File: config.mk
export PLATFORM = asap7
export DESIGN_NAME = sipo_deser_flat
export DESIGN_NICKNAME = d
export VERILOG_FILES = /design/src/rtl/sipo_deser_if.sv /design/src/rtl/sipo_deser.sv /design/src/flat_wrapper.sv
export SDC_FILE = /design/constraint.sdc
export NUM_CORES = 1
export LEC_CHECK = 0
export ABC_CLOCK_PERIOD_IN_PS = 440
export BUFFER_PORTS_ARGS = -buffer_cell BUFx2_ASAP7_75t_R
export CORE_ASPECT_RATIO = 0.7
export CORE_MARGIN = 1
export CORE_UTILIZATION = 40
export CORNER = TC
export DETAILED_ROUTE_END_ITERATION = 10
export GPL_ROUTABILITY_DRIVEN = 0
export PLACE_DENSITY_LB_ADDON = 0.3
export REMOVE_ABC_BUFFERS = 1
export SYNTH_ARGS = -nofsm -noshare
export SYNTH_HDL_FRONTEND = slang
export SYNTH_SLANG_ARGS = --single-unit
File: constraint.sdc
# times in ps, capacitances in fF
create_clock -name clk -period 440 [get_ports clk]
set_input_delay 88 -clock clk [delete_from_list [all_inputs] [get_ports clk]]
set_output_delay 88 -clock clk [all_outputs]
set_load 5 [all_outputs]
File: src/rtl/sipo_deser_if.sv
// Parallel-side valid/ready channel of the serial link receiver.
interface sipo_deser_if #(
    parameter int WIDTH = 8
);
    logic [WIDTH-1:0] parallel_out;
    logic             out_valid;
    logic             out_ready;

    modport master (
        output parallel_out,
        output out_valid,
        input  out_ready
    );

    modport slave (
        input  parallel_out,
        input  out_valid,
        output out_ready
    );
endinterface

File: src/rtl/sipo_deser.sv
// Serial-in parallel-out deserializer with a one-word holding buffer and overrun flag.
// Build option: define SIPO_LSB_FIRST_EN to take the first received bit as the LSB (default MSB-first).
module sipo_deser #(
    parameter int WIDTH = 8
) (
    input  logic        clk,
    input  logic        rst,
    input  logic        clear,
    input  logic        shift_en,
    input  logic        serial_in,
    output logic        busy,
    output logic        overrun,
    sipo_deser_if.master out_if
);
    localparam int CW = (WIDTH > 2) ? $clog2(WIDTH) : 1;
    localparam logic [CW-1:0] CNT_LAST = CW'(WIDTH - 1);

    logic [WIDTH-1:0] sr_q, sr_d;
    logic [CW-1:0]    cnt_q, cnt_d;
    logic [WIDTH-1:0] hold_q, hold_d;
    logic             valid_q, valid_d;
    logic             overrun_q, overrun_d;
    logic             busy_q, busy_d;

    logic [WIDTH-1:0] word;
    logic             last_bit;
    logic             drain;

`ifdef SIPO_LSB_FIRST_EN
    assign word = {serial_in, sr_q[WIDTH-1:1]};
`else
    assign word = {sr_q[WIDTH-2:0], serial_in};
`endif

    assign last_bit = (cnt_q == CNT_LAST);
    assign drain    = valid_q && out_if.out_ready;

    always_comb begin
        sr_d      = sr_q;
        cnt_d     = cnt_q;
        hold_d    = hold_q;
        valid_d   = valid_q;
        overrun_d = overrun_q;

        // The handshake runs every edge; a completion below may re-fill the buffer.
        if (drain) begin
            valid_d = 1'b0;
        end

        if (clear) begin
            sr_d      = '0;
            cnt_d     = '0;
            overrun_d = 1'b0;
        end else if (shift_en) begin
            sr_d = word;
            if (last_bit) begin
                cnt_d = '0;
                if (!valid_q || drain) begin
                    hold_d  = word;
                    valid_d = 1'b1;
                end else begin
                    overrun_d = 1'b1;
                end
            end else begin
                cnt_d = cnt_q + 1'b1;
            end
        end

        busy_d = (cnt_d != '0);
    end

    always_ff @(posedge clk) begin
        if (rst) begin
            sr_q      <= '0;
            cnt_q     <= '0;
            hold_q    <= '0;
            valid_q   <= 1'b0;
            overrun_q <= 1'b0;
            busy_q    <= 1'b0;
        end else begin
            sr_q      <= sr_d;
            cnt_q     <= cnt_d;
            hold_q    <= hold_d;
            valid_q   <= valid_d;
            overrun_q <= overrun_d;
            busy_q    <= busy_d;
        end
    end

    assign out_if.parallel_out = hold_q;
    assign out_if.out_valid    = valid_q;
    assign busy                = busy_q;
    assign overrun             = overrun_q;
endmodule

File: src/flat_wrapper.sv
// flat-port wrapper written by rule: the top's interface ports become plain ports
module sipo_deser_flat 
#(
    parameter int WIDTH = 8
)
  (clk, rst, clear, shift_en, serial_in, busy, overrun, out_if_parallel_out, out_if_out_valid, out_if_out_ready);
  sipo_deser_if #(.WIDTH(WIDTH)) out_if_i ();
  input  logic clk;
  input  logic rst;
  input  logic clear;
  input  logic shift_en;
  input  logic serial_in;
  output logic busy;
  output logic overrun;
  output wire logic [$bits(out_if_i.parallel_out)-1:0] out_if_parallel_out;
  output wire logic [$bits(out_if_i.out_valid)-1:0] out_if_out_valid;
  input wire logic [$bits(out_if_i.out_ready)-1:0] out_if_out_ready;
  assign out_if_parallel_out = out_if_i.parallel_out;
  assign out_if_out_valid = out_if_i.out_valid;
  assign out_if_i.out_ready = out_if_out_ready;
  sipo_deser #(.WIDTH(WIDTH)) u_core (.clk(clk), .rst(rst), .clear(clear), .shift_en(shift_en), .serial_in(serial_in), .busy(busy), .overrun(overrun), .out_if(out_if_i));
endmodule
==> results.txt, run 1 <==
- Layout net count: 119
- The repair_antennas step left the layout with diodes totalling 0.
* Die boundary width: between 8 and 9 um
- In the post-route analysis, the smallest setup slack over all paths is 187 ps.
- Adding up every negative setup slack in the final design gives 0 ps.
- Post-Syn Area: 13.5 um2
- Period minus WS final: approximately 250 ps
- Dividing the detail-routed wire length by the instance count gives 1.40 um.
- Core region area: 31.7 um2
- On the final layout, the worst clock skew is between 3 and 4 ps.
- Cell type with the highest aggregate area in the netlist: DFFHQNx1_ASAP7_75t_R
- In this run the tool buffered the top-level ports with 16 buffer cells.
* Standard-cell row count: 17
- The flow ran to the end, and the final reports show no timing, DRC or antenna violations.
* CTS Sinks: 21
- Worst hold endpoint: u_core.overrun
- The area growth from synthesis to layout is 13.6%.
* Layout cell share with drive strength beyond 1: 29.5%
- Setup violations remaining at the end of the flow were counted as 0.
- The root buffer cell chosen for the clock tree is BUFx2_ASAP7_75t_R.
- Static timing analysis puts the maximum clock frequency at 3950 MHz.
* Sum of routed wire length over all layers: 205 um
- Final worst path period share: a little under three fifths
- Number of remaining DRC errors: 0
- Average vias per placed instance: ~6
- After detailed routing, the M3 layer carries approximately 84 um of wire.
- Across the run, the number of max-cap violations was 0.
- For this block, the via count after detailed routing is 861.
* Number of clock buffers inserted by TritonCTS: 3
- In the synthesized netlist, the number of instances is 99.
- Path category of the worst min-delay check: flip-flop to flip-flop
- Global routing used 4.35% of the available tracks across all layers.
- Sum of net half-perimeters after detailed placement: 159 um
- Clock latency on the worst-skew pair, taken at its later pin, is 47 ps.
* Setup Slack @ Placement: 136 ps
- The worst-case IR drop observed on VDD is 1.29 mV.
* Cells along the critical path: BUFx2, INVx1, OR5x1, AOI221x1
- The first global-routing pass estimated roughly 350 um of wire.
- Synth unique cells: 20
- Area share of the leading cell type in the synthesized netlist: 45.4%
- In this run, the number of DRC markers left after iteration 0 of detailed routing was 3.
- The analysis attributes to cell leakage a power of 12.2 nW.
* Type of the setup path with the least slack: input port to flip-flop
- The number of global-route vias before repair is 767.
- In this run the critical register-to-register path is launched from u_core.cnt_q[1].
* Critical path's largest stage delay: 84 ps
- Minimum setup slack among reg-to-reg paths: 229 ps
- Synthesis-stage register bit count: 21
- Final slew viol count: 0
- For the worst setup path, the data required time is about 470 ps.
- Number of warnings reported in the yosys synthesis log: 1
* Bufs on Longest Clock Path: 2
* Routed length on M4: 18 um
* Filler cells: 176
* Number of nets with antenna violations after routing: 0
* Reg2reg end: u_core.out_if.parallel_out[5]
* Startpoint types: input port
* Total number of H-tree levels: 1
- Counting instances, the worst hold path has a depth of 1.
- Hold path startpoint: u_core.overrun
- Synth area leaders: DFFHQNx1_ASAP7_75t_R (45%), AOI221x1_ASAP7_75t_R (12%), AND3x1_ASAP7_75t_R (7.1%)
- Power spread over the standard cell area amounts to 6020 nW/um2.
- Actual slew at the worst max-slew pin: 101 ps
- Setup repair after global routing left no endpoint under its margin.
- 17 I/O pins were placed.
* Cell types with the highest counts after synthesis: DFFHQNx1_ASAP7_75t_R (21), INVx1_ASAP7_75t_R (21), AND3x1_ASAP7_75t_R (11)
- Most used flip-flop cell after synthesis: DFFHQNx1_ASAP7_75t_R
- Measured along the y axis, the die boundary spans 6.86 um.
* Die outline area: between 60 and 70 um2
- Entering global routing, the biggest net connects 15 pins.
* Worst r2r path cells: 3
- The multi-input combinational cells in the finished layout cover a total of a little under 6 um2.
- Wire length on M2: 93 um
* Total setup buffers inserted after CTS: 0
* Area taken by flip-flops and latches: 6.12 um2
- Of all nets on the critical path, the largest fanout is 14.
- For this run, the detailed router's first-pass iteration total came to 2.
- Crit-path leading delay family: simple AND/OR/NAND/NOR gates
* Starting Density: 42.6%
- Sequential elements use 45.4% of the synthesized area.
- Crit path max-delay cell type: OR5x1_ASAP7_75t_R
- After global routing the overflow that remains totals 0.
- CP bufs+invs: 2
- Mean cell area of the mapped netlist: about 0.14 um2
* FFs w/ async S/R, synth: 0%
* Critical path arrival: between 200 and 300 ps
* Number of gates resized after cts: 0
- CTS tree: built
- Worst rel slew slack: 68.4%
- Setup crit end kind: flip-flop
* Hold buffer count at CTS: 0
- Clock slew seen by the registers of the worst setup and hold paths: about 34 ps
* Hold violation total from the final report: 0
[area by class of cell]
class                           count  share of cell area (%)
Multi-Input combinational cell     50                    38.1
Inverter                           21                    5.99
Sequential cell                    21                    39.9
Clock buffer                        4                    1.90
Timing Repair Buffer               16                    7.60
Tap cell                           34                    6.46
[cell usage in the layout (no fill, tap or decap), types with 7 or more instances in the layout]
master                netlist  routed
AOI221x1_ASAP7_75t_R        8       8
OA211x2_ASAP7_75t_R         7       7
AND3x1_ASAP7_75t_R         11      11
NAND2x1_ASAP7_75t_R         7       7
BUFx2_ASAP7_75t_R           4      20
INVx1_ASAP7_75t_R          21      21
DFFHQNx1_ASAP7_75t_R       21      21
[per-layer routing]
layer	vias to the layer above	global-route usage (%)	part of all wire, %
M7	-	0	0
M3	36	6.98	41
M6	0	0	0
M2	449	10.6	45
M1	363	-	-
M4	13	2.65	8.8
M5	0	1.39	4.4
[how the worst max path moves through the flow]
stage / startpoint / end / slack, ps / cells after the start
2_1_floorplan: shift_en / u_core.out_if.parallel_out[0] / 200 / 3
3_3_place_gp: shift_en / u_core.out_if.parallel_out[7] / 141 / 4
3_5_place_dp: shift_en / u_core.out_if.parallel_out[4] / 136 / 4
4_1_cts: shift_en / u_core.out_if.parallel_out[5] / 187 / 4
5_1_grt: shift_en / u_core.out_if.parallel_out[0] / 181 / 4
6_report: shift_en / u_core.out_if.parallel_out[5] / 187 / 4
[through the flow]
step	util, %	power, mW	hold WS [ps]	std cells	instance area, um2
2_1_floorplan	-	0.0659	51.7	92	12.9
3_3_place_gp	47.4	0.0686	53.2	142	15.0
3_5_place_dp	47.4	0.0687	54.1	142	15.0
4_1_cts	48.3	0.0925	53.2	146	15.3
5_1_grt	48.3	0.0949	55.0	146	15.3
6_report	48.3	0.0923	52.9	146	15.3
[worst reg2reg max path, stage by stage (launching register included)]
cell and delay [ps]:
DFFHQNx1_ASAP7_75t_R 62, OR2x2_ASAP7_75t_R 32, OR5x1_ASAP7_75t_R 77, AOI221x1_ASAP7_75t_R 27
[flip-flops by register name, summed over array words and instances, names as in the netlist]
signal                      flops
u_core.busy                     1
u_core.cnt_q                    3
u_core.out_if.out_valid         1
u_core.out_if.parallel_out      8
u_core.overrun                  1
u_core.sr_q                     7
[report_power, final]
group / internal [mW] / leakage [nW] / switching [mW] / total, mW
Sequential: 0.0571 / 4.63 / 0.000896 / 0.0580
Clock: 0.00930 / 0.273 / 0.0168 / 0.0262
Combinational: 0.00347 / 7.33 / 0.00465 / 0.00812
Total: 0.0699 / 12.2 / 0.0224 / 0.0923
[cells by family (layout without fill, tap and decap cells)]
group | Yosys count | after routing | synth area share [%]
DFF | 21 | 21 | 45.4
buffers and inverters | 28 | 41 | 11.3
AOI/OAI and AO/OA | 21 | 21 | 23.8
and+or+nand+nor | 29 | 29 | 19.5
(Power assumes the default switching activity.)
==> run 2: changes to the inputs <==
--- a/config.mk
+++ b/config.mk
@@ -5,7 +5,7 @@
 export SDC_FILE = /design/constraint.sdc
 export NUM_CORES = 1
 export LEC_CHECK = 0
-export ABC_CLOCK_PERIOD_IN_PS = 440
+export ABC_CLOCK_PERIOD_IN_PS = 260
 export BUFFER_PORTS_ARGS = -buffer_cell BUFx2_ASAP7_75t_R
 export CORE_ASPECT_RATIO = 0.7
 export CORE_MARGIN = 1
==> constraint.sdc (replaced) <==
# times in ps, capacitances in fF
create_clock -name clk -period 260 [get_ports clk]
set_input_delay 52 -clock clk [delete_from_list [all_inputs] [get_ports clk]]
set_output_delay 52 -clock clk [all_outputs]
set_load 5 [all_outputs]
==> results.txt, run 2 (synthesis results as in run 1) <==
* Run status: finished, final reports clean
- Layout cell share with drive strength beyond 1: 30.1% (+0.62 points)
* Path category of the worst min-delay check: input port to flip-flop
- The M3 track demand over resource in global routing came to 7.59% (+0.62 points).
- The fraction of power spent switching nets came to 24.3% (about the same).
* Ratio of total power to cell area: 10,100 nW/um2 (+69%)
- Port Buffer Count: 16 (unchanged)
- The height of the die came to 6.86 um (unchanged).
- The chip width is 8.94 um (unchanged).
- The detail-routed via count per cell came to 5.99 (+1.6%).
* Standard-cell row count: 17 (unchanged)
* Root buffer selected by CTS: BUFx2_ASAP7_75t_R
- Highest-count cells in the layout ignoring fill and taps: INVx1_ASAP7_75t_R (21), DFFHQNx1_ASAP7_75t_R (21), BUFx2_ASAP7_75t_R (20)
- The peak supply drop was 2.19 mV (+71%).
- Critical path arrival: 244 ps (-41 ps)
- Setup crit end kind: flip-flop
- The reported max-cap violation count is 0 (unchanged).
- Final slew viol count: 0 (unchanged)
- Setup repair after global routing left no endpoint under its margin.
- Max FFs per register: 8 (unchanged)
- Number of nets with antenna violations after routing: 0 (unchanged)
* Cells along the critical path: OR2x2, OR5x1, AOI221x1
- The CTS buffer count is 3 (unchanged).
- The maximum clock skew at final layout came to 3.48 ps (-0.326 ps).
- The global routing M4 resource utilization is 2.79% (+0.14 points).
- The critical path is of the flip-flop to flip-flop type.
- Internal: 0.119 mW (+70%)
- Leak Pwr: 12.3 nW (+0.84%)
- Area Overhead vs Synth: 14.3%
- Share of power burned in the clock network: 28.2% (about the same)
* Max Fanout on Critical Path: 8 (-6)
* GRT Overall Usage: 4.49% (+0.14 points)
* CP bufs+invs: 0 (-2)
- Actual slew at the worst max-slew pin: 79.9 ps (-21.4 ps)
- CTS Sinks: 21 (unchanged)
- The required time of the worst setup path was 293 ps (-179 ps).
- Number of global-route vias before repair: 820 (+6.9%)
- The wire length on M2 is 93 um (unchanged).
- The maximum number of pins on one net before global-route repair is 13 (-2).
- The number of DRC markers after the initial detailed-route iteration came to 18 (+15).
- Pre-Repair DR Iteration Count: 2 (unchanged)
- Routed length on M4: 17 um (-5.6%)
* Average routed wire per standard cell: 1.43 um (+1.7%)
- The floorplan die area came to 61.3 um2 (unchanged).
- TritonCTS built the clock tree.
- M3 routed WL: 88 um (+4.8%)
- The number of inserted diodes was 0 (unchanged).
* I/O pin cnt: 17 (unchanged)
- Final worst path period share: 81.4%
- Core region area: 31.7 um2 (unchanged)
* Most heavily used metal layer in global routing: M2
* Worst rel slew slack: 75.0% (+6.7 points)
- The part of the total power dissipated in combinational logic is 9.0% (+0.2 points).
- Net switching power: 0.0380 mW (+70%)
- Overflow left after global routing: 0 (unchanged)
- Wire length of the first global-routing pass: 347 um (+0.58%)
- The total of hold buffers inserted after clock tree synthesis is 0 (unchanged).
* Sequential share of power: 62.7% (-0.2 points)
* Period minus WS final: 212 ps
* Sum of routed wire length over all layers: 210 um (+2.4%)
- Filler cells: 165 (-6.3%)
* Via count of the routed design: 881 (+2.3%)
* Minimum setup slack in the final design: 48.3 ps (-139 ps)
- The placement-stage worst setup slack came to 25.3 ps (-111 ps).
* Startpoint types: flip-flop
- Layout net count: 120 (+0.84%)
* Total number of H-tree levels: 1 (unchanged)
* Setup TNS: 0 ps (unchanged)
- Crit-path leading delay family: simple AND/OR/NAND/NOR gates
* Clock latency at the later pin of the worst-skew pair: 47 ps (about the same)
- The M2 usage was 10.2% (-0.39 points).
- The post-CTS setup-driven buffer insertion count was 0 (unchanged).
- The clock-pin slew on the worst setup and hold paths came to 35 ps (about the same).
- The initial cell density of the core is 42.6% (unchanged).
- The maximum clock path buffer count came to 2 (unchanged).
* Hold violation total from the final report: 0 (unchanged)
- Maximum achievable frequency: 4720 MHz
- The number of gates resized after CTS was 0 (unchanged).
- Number of setup violations in the final report: 0 (unchanged)
- Crit path max-delay cell type: OR5x1_ASAP7_75t_R
* Critical path's largest stage delay: 77 ps (-8 ps)
* Sum of net half-perimeters after detailed placement: 157 um (-1.1%)
* Number of remaining DRC errors: 0 (unchanged)
==> run 2: cell count changes in the layout (fill, tap and decap cells not counted), sizes merged <==
cell / previous run / this run
BUF: 20 / 21
==> run 2: layout make-up <==
type | instances | area [um2] | area share [%]
Sequential cell | 21 | 6.12 | 39.7
Tap cell | 34 | 0.991 | 6.43
Multi-Input combinational cell | 50 | 5.85 | 37.9
Clock buffer | 4 | 0.292 | 1.89
Timing Repair Buffer | 17 | 1.25 | 8.13
Inverter | 21 | 0.919 | 5.95
==> run 2: power by group through the flow <==
stage                     Combinational, mW  Sequential [mW]  Clock (mW)
final                                0.0141           0.0981      0.0442
after global routing                 0.0149           0.0982      0.0482
after CTS                            0.0143           0.0981      0.0447
after detailed placement             0.0142            0.102           0
after global placement               0.0141            0.102           0
after floorplan                     0.00938            0.102           0
==> run 2: worst paths after layout <==
check / start / end / slack, ps / depth (start not counted)
hold / removal: rst / u_core.out_if.out_valid / 27 / 2
setup reg to reg: u_core.cnt_q[1] / u_core.out_if.parallel_out[5] / 48 / 3
setup / recovery: u_core.cnt_q[1] / u_core.out_if.parallel_out[5] / 48 / 3
hold reg to reg: u_core.overrun / u_core.overrun / 52 / 1
==> run 2: worst reg2reg max path, stage by stage, from the launching register on <==
cell,delay (ps)
DFFHQNx1_ASAP7_75t_R,62
OR2x2_ASAP7_75t_R,32
OR5x1_ASAP7_75t_R,77
AOI221x1_ASAP7_75t_R,26
==> run 2: stage by stage <==
| step | instances | area, um2 | hold WS (ps) | total power, mW | util, % |
|---|---|---|---|---|---|
| final | 147 | 15.4 | 26.9 | 0.156 | 48.6 |
| after global routing | 147 | 15.4 | 25.8 | 0.161 | 48.6 |
| after CTS | 147 | 15.4 | 26.1 | 0.157 | 48.6 |
| after detailed placement | 143 | 15.1 | 53.6 | 0.117 | 47.7 |
| after global placement | 143 | 15.1 | 53.2 | 0.116 | 47.7 |
| after floorplan | 92 | 12.9 | 46.7 | 0.112 | - |
==> run 2: layer usage <==
metal | up-vias | part of all wire, %
M1 | 365 | -
M2 | 472 | 44
M3 | 33 | 42
M4 | 11 | 8.1
M5 | 0 | 4.3
M6 | 0 | 0
M7 | - | 0
==> run 3: changes to the inputs <==
--- a/config.mk
+++ b/config.mk
@@ -5,7 +5,7 @@
 export SDC_FILE = /design/constraint.sdc
 export NUM_CORES = 1
 export LEC_CHECK = 0
-export ABC_CLOCK_PERIOD_IN_PS = 260
+export ABC_CLOCK_PERIOD_IN_PS = 171
 export BUFFER_PORTS_ARGS = -buffer_cell BUFx2_ASAP7_75t_R
 export CORE_ASPECT_RATIO = 0.7
 export CORE_MARGIN = 1
==> constraint.sdc (replaced) <==
# times in ps, capacitances in fF
create_clock -name clk -period 171 [get_ports clk]
set_input_delay 34.2 -clock clk [delete_from_list [all_inputs] [get_ports clk]]
set_output_delay 34.2 -clock clk [all_outputs]
set_load 5 [all_outputs]
==> results.txt, run 3 (synthesis results as in run 1) <==
- The count of nets after finishing is 145 (+21%).
- The maximum number of pins on one net before global-route repair is 12 (-1).
- The maximum clock skew at final layout is 3.59 ps (+0.111 ps).
- Reg2reg end: u_core.out_if.parallel_out[4]
- Via count of the routed design: 975 (+11%)
- From synthesis to final layout, the design area changed by 33.9%.
- The CTS sink count came to 21 (unchanged).
- I/O pin cnt: 17 (unchanged)
- Minimum setup slack among reg-to-reg paths: -12 ps (-61 ps)
* Max FFs per register: 8 (unchanged)
- Req. time, crit path: 137 ps (-156 ps)
- In this run the critical register-to-register path is launched from u_core.out_if.out_valid.
- The initial cell density of the core came to 42.6% (unchanged).
- The number of filler cells placed in the layout came to 173 (+4.8%).
- The peak fanout along the critical path was 3 (-5).
* Period minus WS final: ~180 ps
- Root buffer selected by CTS: BUFx2_ASAP7_75t_R
- Violated checks: setup timing
- Ratio of total power to cell area: 13,400 nW/um2 (+32%)
- Placed Instance Area: 16.4 um2 (+8.3%)
- The post-detailed-routing wire length was 228 um (+8.6%).
* Number of remaining DRC errors: 0 (unchanged)
- M3 routed WL: 99 um (+13%)
* Wire length on M2: 96 um (+3.2%)
- The clock-pin slew on the worst setup and hold paths is 35 ps (about the same).
- The maximum clock path buffer count is 2 (unchanged).
* Critical path arrival: 151 ps (-94 ps)
* Number of nets with antenna violations after routing: 0 (unchanged)
- The share of layout cells above drive strength 1 is 43.5% (+13 points).
- The number of buffer cells added on primary ports was 16 (unchanged).
- The core box area was 31.7 um2 (unchanged).
* Crit path max-delay cell type: DFFHQNx1_ASAP7_75t_R
* Leak Pwr: 18.7 nW (+51%)
- The floorplan die area is 61.3 um2 (unchanged).
- Type of the setup path with the least slack: flip-flop to output pin
- The wire length on M4 was 22 um (+29%).
- The flow ran to the end, but the final reports show violations.
* Final worst path period share: 108%
- The detailed-routing iteration count for the pre-antenna-repair pass was 2 (unchanged).
- The number of placed cells counting well taps was 154 (+7.7%).
- In this run the worst hold path is classified as input port to flip-flop.
- Setup TNS: -168 ps (-168 ps)
* Critical path launch point: u_core.out_if.out_valid
* Highest-count cells in the layout ignoring fill and taps: BUFx3_ASAP7_75t_R (32), DFFHQNx1_ASAP7_75t_R (21), INVx1_ASAP7_75t_R (20)
* Hold Worst Slack: 13.2 ps (-13.8 ps)
- Number of setup violations in the final report: 19 (+19)
- Worst hold endpoint: u_core.out_if.out_valid
* Max VDD drop: 3.24 mV (+48%)
- Diodes inserted: 0 (unchanged)
* Worst r2r path cells: 4 (+1)
- Setup Slack @ Placement: -20.2 ps (-45.5 ps)
- Based on the critical path, the design can be clocked at up to 5410 MHz.
* Worst rel slew slack: 85.0% (+9.9 points)
* Actual slew at the worst max-slew pin: 48.1 ps (-31.7 ps)
- Die Ht: 6.86 um (unchanged)
* Setup repair after global routing missed its margin: true
* Standard-cell row count: 17 (unchanged)
* GRT Overall Usage: 4.93% (+0.44 points)
- Average routed wire per standard cell: 1.33 um (-7.2%)
- The overflow left after global routing came to 0 (unchanged).
- The final count of hold timing violations came to 0 (unchanged).
- Sum of net half-perimeters after detailed placement: 177 um (+12%)
* Minimum setup slack in the final design: -13.8 ps (-62.1 ps)
* Number of clock buffers inserted by TritonCTS: 3 (unchanged)
- The final max-slew violation count came to 0 (unchanged).
- The H-tree level count was 1 (unchanged).
- Critical path's largest stage delay: 65 ps (-11 ps)
- Startpoint types: flip-flop
- Clock latency at the later pin of the worst-skew pair: 47 ps (about the same)
* Count of non-filler cells in the finished layout: 172 (+17%)
- The final instance area is 18.1 um2 (+17%).
- Leaving out fill and tap cells, the most frequent cell in the layout is BUFx3_ASAP7_75t_R.
- Hold path startpoint: clear
- Wire length of the first global-routing pass: 386 um (+11%)
- The reported max-cap violation count was 0 (unchanged).
- Hold Path Stages: 3 (+1)
- TritonCTS built the clock tree.
- The worst setup path is captured at an output pin.
- DRT iter0 DRCs: 12 (-6)
- Cells along the critical path: INVx1, BUFx3
* Die boundary width: 8.94 um (unchanged)
- The number of global-route vias before repair came to 935 (+14%).
- The detail-routed via count per cell came to 5.67 (-5.4%).
==> run 3: cell types whose count changed in the layout (fill, tap and decap cells not counted) <==
cell	before	now
BUFx3_ASAP7_75t_R	1	32
BUFx6f_ASAP7_75t_R	0	5
INVx1_ASAP7_75t_R	21	20
INVx2_ASAP7_75t_R	0	1
BUFx2_ASAP7_75t_R	20	9
==> run 3: worst max-delay path, delay by kind of cell (launching register included) <==
| family | cells | cell delay (ps) |
|---|---|---|
| DFF | 1 | 65 |
| buffers and inverters | 2 | 38 |
==> run 3: per-stage QoR <==
step	power, mW	utilization, %
after global placement	0.181	51.7
after detailed placement	0.181	51.7
final	0.242	57.0
after global routing	0.250	57.0
after floorplan	0.170	-
after CTS	0.244	56.1
==> run 3: area by class of cell <==
| type | instances | area, um2 | area share (%) |
|---|---|---|---|
| sequential | 21 | 6.12 | 33.9 |
| inverter | 21 | 0.933 | 5.16 |
| tap | 34 | 0.991 | 5.48 |
| timing repair buffer | 42 | 3.89 | 21.5 |
| multi-input combinational | 50 | 5.85 | 32.3 |
| clock buffer | 4 | 0.292 | 1.61 |
==> run 3: power breakdown <==
group / switching (mW) / internal (mW) / total [mW] / leakage [nW]
Sequential: 0.00209 / 0.147 / 0.149 / 4.63
Combinational: 0.0134 / 0.0131 / 0.0265 / 13.8
Clock: 0.0429 / 0.0239 / 0.0668 / 0.273
Total: 0.0584 / 0.184 / 0.242 / 18.7
==> run 3: metal layers <==
metal / share of wire [%] / global-route usage, % / vias up
M3: 43 / 8.83 / 52
M6: 0 / 0 / 0
M4: 9.6 / 2.72 / 13
M7: 0 / 0 / -
M2: 42 / 11.0 / 495
M5: 3.9 / 1.80 / 0
M1: - / - / 415
==> run 3: timing repair <==
| action | CTS | global route |
|---|---|---|
| setup buffers | 11 | 3 |
| setup endpoints to repair | 22 | 23 |
| gates resized for setup | 11 | 1 |
| hold buffers | 0 | 0 |
| hold endpoints to repair | 0 | 0 |
| pin swaps | 10 | 5 |
==> run 3: how the worst max path moves through the flow <==
stage | cells past startpoint | to | slack (ps)
after CTS | 2 | out_if_out_valid | -15
after global routing | 2 | out_if_out_valid | -20
final | 2 | out_if_out_valid | -14
after global placement | 4 | u_core.out_if.parallel_out[6] | -22
after floorplan | 3 | u_core.out_if.parallel_out[0] | -26
after detailed placement | 4 | u_core.out_if.parallel_out[4] | -20
